File: config.mk
export PLATFORM = asap7
export DESIGN_NAME = popcount_pipe
export DESIGN_NICKNAME = d
export VERILOG_FILES = /design/src/rtl/popcount_pipe.sv
export SDC_FILE = /design/constraint.sdc
export NUM_CORES = 1
export LEC_CHECK = 0
export BUFFER_PORTS_ARGS = -buffer_cell BUFx2_ASAP7_75t_R
export CORE_ASPECT_RATIO = 0.9
export CORE_MARGIN = 2
export CORE_UTILIZATION = 40
export CORNER = TC
export CTS_CLUSTER_DIAMETER = 5
export DETAILED_ROUTE_END_ITERATION = 16
export PLACE_DENSITY_LB_ADDON = 0.3
export SYNTH_ARGS = -nofsm -noshare
export SYNTH_HDL_FRONTEND = slang
export SYNTH_SLANG_ARGS = --single-unit
File: constraint.sdc
# times in ps, capacitances in fF
create_clock -name clock -period 410 [get_ports clock]
set_input_delay 61.5 -clock clock [delete_from_list [all_inputs] [get_ports clock]]
set_output_delay 61.5 -clock clock [all_outputs]
set_load 3 [all_outputs]
File: src/rtl/popcount_pipe.sv
// popcount_pipe: streaming pipelined popcount of a W-bit word; optional per-packet accumulation under POPCOUNT_PIPE_ACC_EN.
// Latency 1 + ceil(ceil(log2 W)/STEP) cycles, one word per cycle while out_ready is high.
// Backpressure: the whole pipe holds when out_valid & !out_ready; in_ready follows out_ready combinationally.
module popcount_pipe #(
  parameter int W     = 32,
  parameter int STEP  = 2,
  parameter int ACC_W = 16
) (
  input  logic             clock,
  input  logic             reset,
  input  logic             in_valid,
  output logic             in_ready,
  input  logic [W-1:0]     in_data,
  input  logic             in_last,
  output logic             out_valid,
  input  logic             out_ready,
  output logic [ACC_W-1:0] out_count,
  output logic             out_sat
);
  localparam int D  = (W > 1) ? $clog2(W) : 0;
  localparam int S  = (D + STEP - 1) / STEP;
  localparam int CW = $clog2(W + 1);

  logic             adv;
  logic             fin_vld;
  logic             fin_last;
  logic [ACC_W-1:0] fin_cnt;
  logic             vld_q;
  logic [ACC_W-1:0] cnt_q;

  assign adv      = !vld_q | out_ready;
  assign in_ready = adv & !reset;

  // Level k of the tree holds ceil(W/2^k) operands of k+1 bits (capped at CW,
  // which is still exact because the true total never exceeds W).
  for (genvar k = 0; k <= D; k++) begin : g_lvl
    localparam int N  = (W + (1 << k) - 1) >> k;
    localparam int LW = (k + 1 < CW) ? k + 1 : CW;
    logic [LW-1:0] sum [N];
    logic [LW-1:0] v   [N];

    if (k == 0) begin : g_in
      for (genvar i = 0; i < N; i++) begin : g_bit
        assign sum[i] = in_data[i];
      end
    end else begin : g_add
      localparam int PN = (W + (1 << (k - 1)) - 1) >> (k - 1);
      for (genvar i = 0; i < N; i++) begin : g_op
        if (2 * i + 1 < PN) begin : g_pair
          assign sum[i] = LW'(g_lvl[k-1].v[2*i]) + LW'(g_lvl[k-1].v[2*i+1]);
        end else begin : g_odd
          assign sum[i] = LW'(g_lvl[k-1].v[2*i]);
        end
      end
    end

    // Intermediate data needs no reset: only valid beats ever reach the output register.
    if (k < D && k % STEP == 0) begin : g_reg
      logic [LW-1:0] q [N];
      always_ff @(posedge clock) begin
        if (adv) q <= sum;
      end
      assign v = q;
    end else begin : g_comb
      assign v = sum;
    end
  end

  assign fin_cnt = ACC_W'(g_lvl[D].v[0]);

  if (S == 0) begin : g_vld0
    assign fin_vld  = in_valid & in_ready;
    assign fin_last = in_last;
  end else begin : g_vldp
    logic [S-1:0] pv_q;
    logic [S-1:0] pl_q;
    always_ff @(posedge clock) begin
      if (reset) begin
        pv_q <= '0;
        pl_q <= '0;
      end else if (adv) begin
        pv_q[0] <= in_valid;
        pl_q[0] <= in_last;
        for (int s = 1; s < S; s++) begin
          pv_q[s] <= pv_q[s-1];
          pl_q[s] <= pl_q[s-1];
        end
      end
    end
    assign fin_vld  = pv_q[S-1];
    assign fin_last = pl_q[S-1];
  end

`ifdef POPCOUNT_PIPE_ACC_EN
  logic [ACC_W-1:0] acc_q;
  logic             sticky_q;
  logic             sat_q;
  logic [ACC_W:0]   total;
  logic             ovf;
  logic [ACC_W-1:0] acc_next;

  always_comb begin
    total    = {1'b0, acc_q} + {1'b0, fin_cnt};
    ovf      = total[ACC_W];
    acc_next = ovf ? '1 : total[ACC_W-1:0];
  end

  // A last beat publishes the running total and restarts the packet in the same edge.
  always_ff @(posedge clock) begin
    if (reset) begin
      vld_q    <= 1'b0;
      cnt_q    <= '0;
      sat_q    <= 1'b0;
      acc_q    <= '0;
      sticky_q <= 1'b0;
    end else if (adv) begin
      vld_q <= fin_vld & fin_last;
      if (fin_vld) begin
        if (fin_last) begin
          cnt_q    <= acc_next;
          sat_q    <= sticky_q | ovf;
          acc_q    <= '0;
          sticky_q <= 1'b0;
        end else begin
          acc_q    <= acc_next;
          sticky_q <= sticky_q | ovf;
        end
      end
    end
  end

  assign out_sat = sat_q;
`else
  logic unused_last;
  assign unused_last = fin_last;

  always_ff @(posedge clock) begin
    if (reset) begin
      vld_q <= 1'b0;
      cnt_q <= '0;
    end else if (adv) begin
      vld_q <= fin_vld;
      if (fin_vld) cnt_q <= fin_cnt;
    end
  end

  assign out_sat = 1'b0;
`endif

  assign out_valid = vld_q;
  assign out_count = cnt_q;
endmodule

; ---- After elaboration in Yosys (flattened, before gate mapping)
; Index checks and enable logic that the tools add are counted.
[totals]
reg_bits = 76
in_bits = 37
word_cells = 81
[classes]
add_sub_neg = 31
bitwise = 2
n_reduce_logical = 3
[ops]
columns = operator, count
row1 = adder 1 x 1 -> 2 bit, 16
row2 = adder 2 x 2 -> 3 bit, 8
row3 = adder 3 x 3 -> 4 bit, 4
row4 = adder 4 x 4 -> 5 bit, 2
row5 = adder 5 x 5 -> 6 bit, 1
row6 = zero test 1 bit, 2
row7 = AND reduction 2 bit, 1
row8 = bitwise AND 1 bit, 1
row9 = bitwise OR 1 bit, 1

; ---- Longest topological paths before layout
; Gate-level depths: netlist of run 1.
[depth]
ltp_word = 3
depth_mapped = 11
mapped_depth_nobuf = 11

; ---- Least setup slack after synthesis of run 1
; OpenSTA, ideal clock, no wires.
[synth_path]
path_type = reg2reg
startpoint = reg g_lvl[2].g_reg.q[16] (netlist bit)
endpoint = reg g_lvl[4].g_reg.q[7] (netlist bit)
t_arrival_ps = 341.8
path_slack_ps = 50.3
stages_incl_launch_ff = 8
n_path_buf = 0
synth_period_minus_slack_ps = 359.7
cell_sequence = DFFHQNx1 -> INVx1 -> FAx1 -> FAx1 -> AND2x2 -> FAx1 -> NAND2x1 -> OA21x2
[synth_between]
elab_chain_len = 2
[synth_lines]
columns = element, line
row1 = start: declaration, 59  ; logic [LW-1:0] q [N];
row2 = start signal: assignment, 61  ; if (adv) q <= sum;
row3 = adder 3 x 3 -> 4 bit, 50  ; assign sum[i] = LW'(g_lvl[k-1].v[2*i]) + LW'(g_lvl[k-1].v[2*i+1]);
row4 = adder 4 x 4 -> 5 bit, 50
row5 = end signal: assignment, 61
row6 = end: declaration, 59
; No other way between the ends.
; A chain may end at the register's enable or synchronous reset.

; ---- Final worst setup path of run 1
; Same ends and word-level chain as after synthesis.

==> reports/qor.tcl, run 1 <==
set qor(post-dp-hpwl_um) 601
set qor(grt_pass1_wl_um) 1310
set qor(hold_path_class) {in2reg}
set qor(post_synth_most_frequent_cells) {DFFHQNx1, INVx1, AO21x1, AND2x2, FAx1}
set qor(route.detailed.vias_per_inst) 5.77
set qor(clock_latency_of_the_later_clocked_register_in_the_worst_skew_pair_ps) 64
set qor(yosysWarningCount) 1
set qor(crit_path_max_fanout) 3
set qor(cts_sinks) 76
set qor(synth-seq-cells) 76
set qor(drt-pass1-iter-count) 3
set qor(final_max_slew_viol_count) 0
set qor(critical_path_arrival_ps) 433
set qor(syn-cell-area_um2) 53.0
set qor(cts_buffers) 9
set qor(antenna_violating_nets_post_route) 0
set qor(final_design_utilization) 0.462
set qor(die_w_um) 16.1
set qor(ctsLongestPathBuffers) 2
set qor(area_growth_syn_to_layout_pct) 10.6
set qor(run_status) {finished clean}
set qor(cts_repair_resize_count) 0
set qor(rsz0062_at_grt) {no}
set qor(period_share) 0.930
set qor(top_flip_flop_cell_by_instance_count_after_synthesis) {DFFHQNx1}
set qor(die_height_um) 14.9
set qor(cellLeakagePower_nw) 45.9
set qor(synthMostInstantiatedCell) {DFFHQNx1}
set qor(yosys.area_share.adder) 0.0950
set qor(routed_wl_um) 780
set qor(maxCapViolations) 0
set qor(grt_start_max_net_pins) 30
set qor(remaining_drc_errors) 0
set qor(critPathMaxStageDelay_ps) 96
set qor(synth.yosys.seq_area_share) 0.419
set qor(yosys.area.top_type) {DFFHQNx1}
set qor(crit_path_start_kind) {flip-flop}
set qor(global_route.overflow_total) 0
set qor(ys_top_cells_by_area) {DFFHQNx1, FAx1, AO21x1, INVx1, AND2x2}
set qor(synth_cells) 390
set qor(drt-initial-drc-count) 82
set qor(fp.coreArea_um2) 127
set qor(holdBufCountCts) 0
set qor(synth_comb_area_leader) {compound AO/OA/AOI/OAI gates}
set qor(setup.worst_path.class) {reg2reg}
set qor(timing.critical_path.to_type) {flip-flop}
set qor(finalHoldViolations) 0
set qor(cts_tree) {built}
set qor(crit_top_cell) {FAx1}
set qor(timing.critical_path.slowest_stage_cell) {FAx1}
set qor(synth_compound_gate_area_share) 0.189
set qor(pwr_density_cell_nw_per_um2) 12600
set qor(io_pins) 56
set qor(floorplan.initialDensity) 0.418
set qor(final-setup-viol-count) 0
set qor(wl_per_cell_um) 1.51
set qor(cp_cell_sequence) {INVx1 > FAx1 > FAx1 > AND2x2 > FAx1 > NAND2x1 > OA21x2}
set qor(xor_and_xnor_fraction_of_the_mapped_netlist_area) 0.0424
set qor(finalWorstPathRequiredPeriod_ps) 381
set qor(groute.usage.overall) 0.0418
set qor(critical_path_buf_inv_count) 1
set qor(final_layout_size_suffix_gt1_frac) 0.327
set qor(synth_area_per_cell_um2) 0.136
set qor(die-area_um2) 241
set qor(vias) 2972
set qor(via_count_of_the_first_global_routing_pass) 2900
set qor(vdd.ir_drop.worst_uv) 2970
set qor(cp_top_family) {adder cells}
set qor(slew_worst_pin_ps) 117
set qor(number_of_antenna_repair_diodes) 0
set qor(cts-root-buf) {BUFx4}
set qor(cts-htree-levels) 3
set qor(critical_path_required_ps) 462
set qor(synth_cell_types) 29
set qor(design_power_total_uw) 741
set qor(async_reset_ff_frac) 0
set qor(post-cts-setup-buffer-count) 0
set qor(synthSimpleGateAreaFrac) 0.157
set qor(port_buffers) 43
set qor(number_of_standard_cell_rows_in_the_floorplan) 39
set qor(cts.reportedPaths.clkPinSlew_ps) 23
set qor(aggregate_negative_setup_slack_ps) 0
set qor(clock.fmax_mhz) 2620
set qor(synth_top_area_share) 0.419
set qor(gp_congestion) 0.550
set qor(worst_slew_margin_relative_to_its_limit) 0.635
set qor(nets) 493
set qor(clock_skew_ps) 3.81
-- registers in the layout, indices dropped and copies added, names as in the netlist --
| signal | count |
|---|---|
| g_lvl.g_reg.q | 66 |
| out_valid | 1 |
| g_vldp.pv_q | 3 |
| out_count | 6 |
-- cell families (layout without fill, tap and decap cells) --
kind of cell / count (synthesis) / count (layout)
buffers and inverters: 90 / 127
AO/OA/AOI/OAI: 91 / 91
XOR/XNOR: 14 / 14
adder cells (fa/ha/maj): 25 / 25
other: 1 / 11
flip-flops: 76 / 76
AND/OR/NAND/NOR: 93 / 93
-- report_power, final --
group          internal [mW]  leakage [nW]  switching (mW)
logic                  0.162          26.6           0.138
clock network         0.0662          1.89          0.0722
registers              0.278          17.3          0.0244
-- per-layer routing --
layer  track usage  vias to the layer above  wire length (um)
M1               -                     1260                 -
M2          0.0897                     1563               336
M3          0.0681                      109               324
M4          0.0220                       40                61
M5          0.0290                        0                58
M6               0                        0                 0
M7               0                        -                 0
-- cells in the final DEF, fill, tap and decap left out, types with 9 or more instances in the layout --
master    count
DFFHQNx1     76
INVx1        63
BUFx2        45
AO21x1       37
AND2x2       25
FAx1         24
NOR2x1       21
NAND2x1      18
OAI21x1      14
OA21x2       12
XOR2x2       12
OR3x1        12
TIELOx1      11
OA211x2      10
BUFx4         9
-- per-stage QoR --
step / hold slack (ps) / instance area [um2] / instances / setup WS (ps)
CTS: 4.37 / 58.6 / 515 / 25.5
finish: 6.79 / 58.6 / 515 / 28.6
global route: 0.402 / 58.6 / 515 / 8.89
floorplan: 55.1 / 53.4 / 400 / 50.3
detailed placement: 57.9 / 56.9 / 499 / 26.2
global placement: 57.5 / 56.9 / 499 / 29.0
-- final cells by class --
type                    count  area [um2]
clock buffers              16        1.65
fillers                   668        68.2
inverters                  63        2.76
multi-input cells         223        25.6
flip-flops and latches     76        22.2
well taps                  78        2.27
tie cells                  11       0.481
repair buffers             48        3.69
-- worst paths after layout --
| path | start | to | slack, ps | depth (start not counted) |
|---|---|---|---|---|
| hold reg to reg | g_lvl[2].g_reg.q[8] | g_lvl[2].g_reg.q[8] | 58 | 1 |
| setup / recovery | g_lvl[2].g_reg.q[16] | g_lvl[4].g_reg.q[7] | 29 | 7 |
| hold / removal | reset | out_valid | 7 | 2 |
| setup reg to reg | g_lvl[2].g_reg.q[16] | g_lvl[4].g_reg.q[7] | 29 | 7 |
No activity file was read; power rests on OpenSTA's default activity.
==> run 2: changes to the inputs <==
ABC_AREA = 1   (was not set)
HOLD_SLACK_MARGIN = 15.0   (was not set)
==> run 2 against run 1 <==
Power up 3.1%. Critical path type unchanged. Clock power is 11% higher. Via count up 2.0%. Critical endpoint is now g_lvl[4].g_reg.q[2]. Sequential cell count unchanged. Cell count increased by 8.5%. Largest cell class unchanged. Wire length fell by 2.9%.
==> reports/qor.tcl, run 2 <==
set qor(gp_congestion) 0.540
set qor(nets) 537
set qor(final_layout_size_suffix_gt1_frac) 0.343
set qor(timing.critical_path.to_type) {flip-flop}
set qor(io_pins) 56
set qor(crit_path_start_kind) {flip-flop}
set qor(number_of_antenna_repair_diodes) 0
set qor(synth_cell_types) 25
set qor(final_max_slew_viol_count) 0
set qor(critical_path_required_ps) 461
set qor(fp.coreArea_um2) 127
set qor(crit_top_cell) {FAx1}
set qor(vdd.ir_drop.worst_uv) 3040
set qor(top_flip_flop_cell_by_instance_count_after_synthesis) {DFFHQNx1}
set qor(cts_repair_resize_count) 0
set qor(cts-htree-levels) 3
set qor(hold_path_class) {in2reg}
set qor(post_synth_most_frequent_cells) {DFFHQNx1, INVx1, NOR2x1, AO21x1, AND2x2}
set qor(cts_buffers) 9
set qor(worst_slew_margin_relative_to_its_limit) 0.603
set qor(grt_pass1_wl_um) 1320
set qor(post-dp-hpwl_um) 580
set qor(ctsLongestPathBuffers) 2
set qor(setup.worst_path.class) {reg2reg}
set qor(layout.cells.most_common) {BUFx2}
set qor(regMostFlops) {g_lvl.g_reg.q}
set qor(clock_skew_ps) 3.64
set qor(finalWorstPathRequiredPeriod_ps) 386
set qor(yosys.area.top_type) {DFFHQNx1}
set qor(synth_cells) 397
set qor(clock.fmax_mhz) 2590
set qor(async_reset_ff_frac) 0
set qor(cts_sinks) 76
set qor(synth_area_per_cell_um2) 0.134
set qor(timing.critical_path.slowest_stage_cell) {FAx1}
set qor(drt-initial-drc-count) 78
set qor(design_power_total_uw) 764
set qor(drt-pass1-iter-count) 3
set qor(synth-seq-cells) 76
set qor(die_w_um) 16.2
set qor(rsz0062_at_grt) {no}
set qor(run_status) {finished clean}
set qor(grt_start_max_net_pins) 43
set qor(period_share) 0.941
set qor(port_buffers) 43
set qor(antenna_violating_nets_post_route) 0
set qor(largest_reg_flops) 66
set qor(maxCapViolations) 0
set qor(critPathMaxStageDelay_ps) 105
set qor(final-setup-viol-count) 0
set qor(critical_path_arrival_ps) 436
set qor(cp_cell_sequence) {FAx1 > INVx1 > FAx1 > FAx1 > NOR2x1 > AO21x1}
set qor(cellLeakagePower_nw) 48.4
set qor(worstRegToRegCells) 6
set qor(reg2reg_setup_slack_ps) 24
set qor(synthMostInstantiatedCell) {DFFHQNx1}
set qor(aggregate_negative_setup_slack_ps) 0
set qor(most-common-layout-cells) {BUFx2, DFFHQNx1, INVx1}
set qor(die_height_um) 15.0
set qor(floorplan.initialDensity) 0.419
set qor(slew_worst_pin_ps) 127
set qor(wl_per_cell_um) 1.35
set qor(cts.reportedPaths.clkPinSlew_ps) 24
set qor(via_count_of_the_first_global_routing_pass) 2908
set qor(crit_path_max_fanout) 3
set qor(groute.usage.overall) 0.0410
set qor(area_growth_syn_to_layout_pct) 15.5
set qor(finalHoldViolations) 0
set qor(global_route.overflow_total) 0
set qor(synth_top_area_share) 0.415
set qor(route.detailed.vias_per_inst) 5.42
set qor(synth.yosys.seq_area_share) 0.415
set qor(pwr_density_cell_nw_per_um2) 12400
set qor(clock_latency_of_the_later_clocked_register_in_the_worst_skew_pair_ps) 63
set qor(remaining_drc_errors) 0
set qor(worstHoldPathCells) 3
set qor(ys_top_cells_by_area) {DFFHQNx1, FAx1, NOR2x1, INVx1, AO21x1}
set qor(routed_wl_um) 757
set qor(die-area_um2) 242
set qor(number_of_standard_cell_rows_in_the_floorplan) 39
set qor(yosysWarningCount) 1
set qor(syn-cell-area_um2) 53.4
set qor(cts-root-buf) {BUFx4}
set qor(vias) 3030
set qor(cts_tree) {built}
run 2: worst paths after layout:
| kind | startpoint | to |
|---|---|---|
| worst max-delay path | g_lvl[2].g_reg.q[5] | g_lvl[4].g_reg.q[2] |
| worst min-delay path | out_ready | g_lvl[2].g_reg.q[22] |
| worst max register to register | g_lvl[2].g_reg.q[5] | g_lvl[4].g_reg.q[2] |
| worst min register to register | g_vldp.pv_q[1] | g_vldp.pv_q[2] |
run 2: critical path, delay by kind of cell, from the launching register on:
family          cells  cell delay [ps]
flops               1               64
compound gates      1               19
buf+inv             1               18
fa+ha+maj           3              254
simple gates        1               17
run 2: cell families (layout without fill, tap and decap cells):
| kind of cell | count (synthesis) | count (layout) | synth area share |
|---|---|---|---|
| other cells | 1 | 11 | 0.000820 |
| buf+inv | 91 | 165 | 0.103 |
| fa+ha+maj | 24 | 24 | 0.0918 |
| xor+xnor | 7 | 7 | 0.0210 |
| compound gates | 98 | 98 | 0.196 |
| flops | 76 | 76 | 0.415 |
| simple gates | 100 | 100 | 0.172 |
run 2: cell type report:
type                            count  area, um2
Inverter                           66       2.92
Sequential cell                    76       22.2
Timing Repair Buffer               83       6.27
Clock inverter                      2      0.175
Clock buffer                       14       1.69
Tap cell                           78       2.27
Multi-Input combinational cell    229       25.7
Fill cell                         657       65.7
Tie cell                           11      0.481
run 2: what timing repair did:
| action | CTS | global route |
|---|---|---|
| setup buffers | 0 | 2 |
| endpoints found under the hold margin | 21 | 12 |
| hold buffers | 21 | 12 |
| endpoints found under the setup margin | 0 | 1 |
run 2: metal layers:
layer	wire length [um]	global-route usage
M7	0	0
M6	0	0
M5	30	0.0196
M4	65	0.0243
M3	322	0.0687
M2	338	0.0917
run 2: per-stage QoR:
| stage | std cells | worst slack, ps | hold slack (ps) | area [um2] | utilization |
|---|---|---|---|---|---|
| after floorplan | 407 | 36.4 | 50.4 | 53.8 | - |
| after global placement | 508 | 24.9 | 51.8 | 57.2 | 0.449 |
| after detailed placement | 508 | 19.3 | 52.7 | 57.2 | 0.449 |
| after CTS | 545 | 19.7 | 15.5 | 60.6 | 0.476 |
| after global routing | 559 | 2.13 | 21.2 | 61.6 | 0.484 |
| final | 559 | 24.3 | 25.9 | 61.6 | 0.484 |
run 2: power breakdown:
part,total [mW],switching [mW],internal (mW)
Combinational,0.308,0.158,0.150
Clock,0.153,0.0757,0.0776
Sequential,0.302,0.0257,0.276
Total,0.764,0.260,0.504
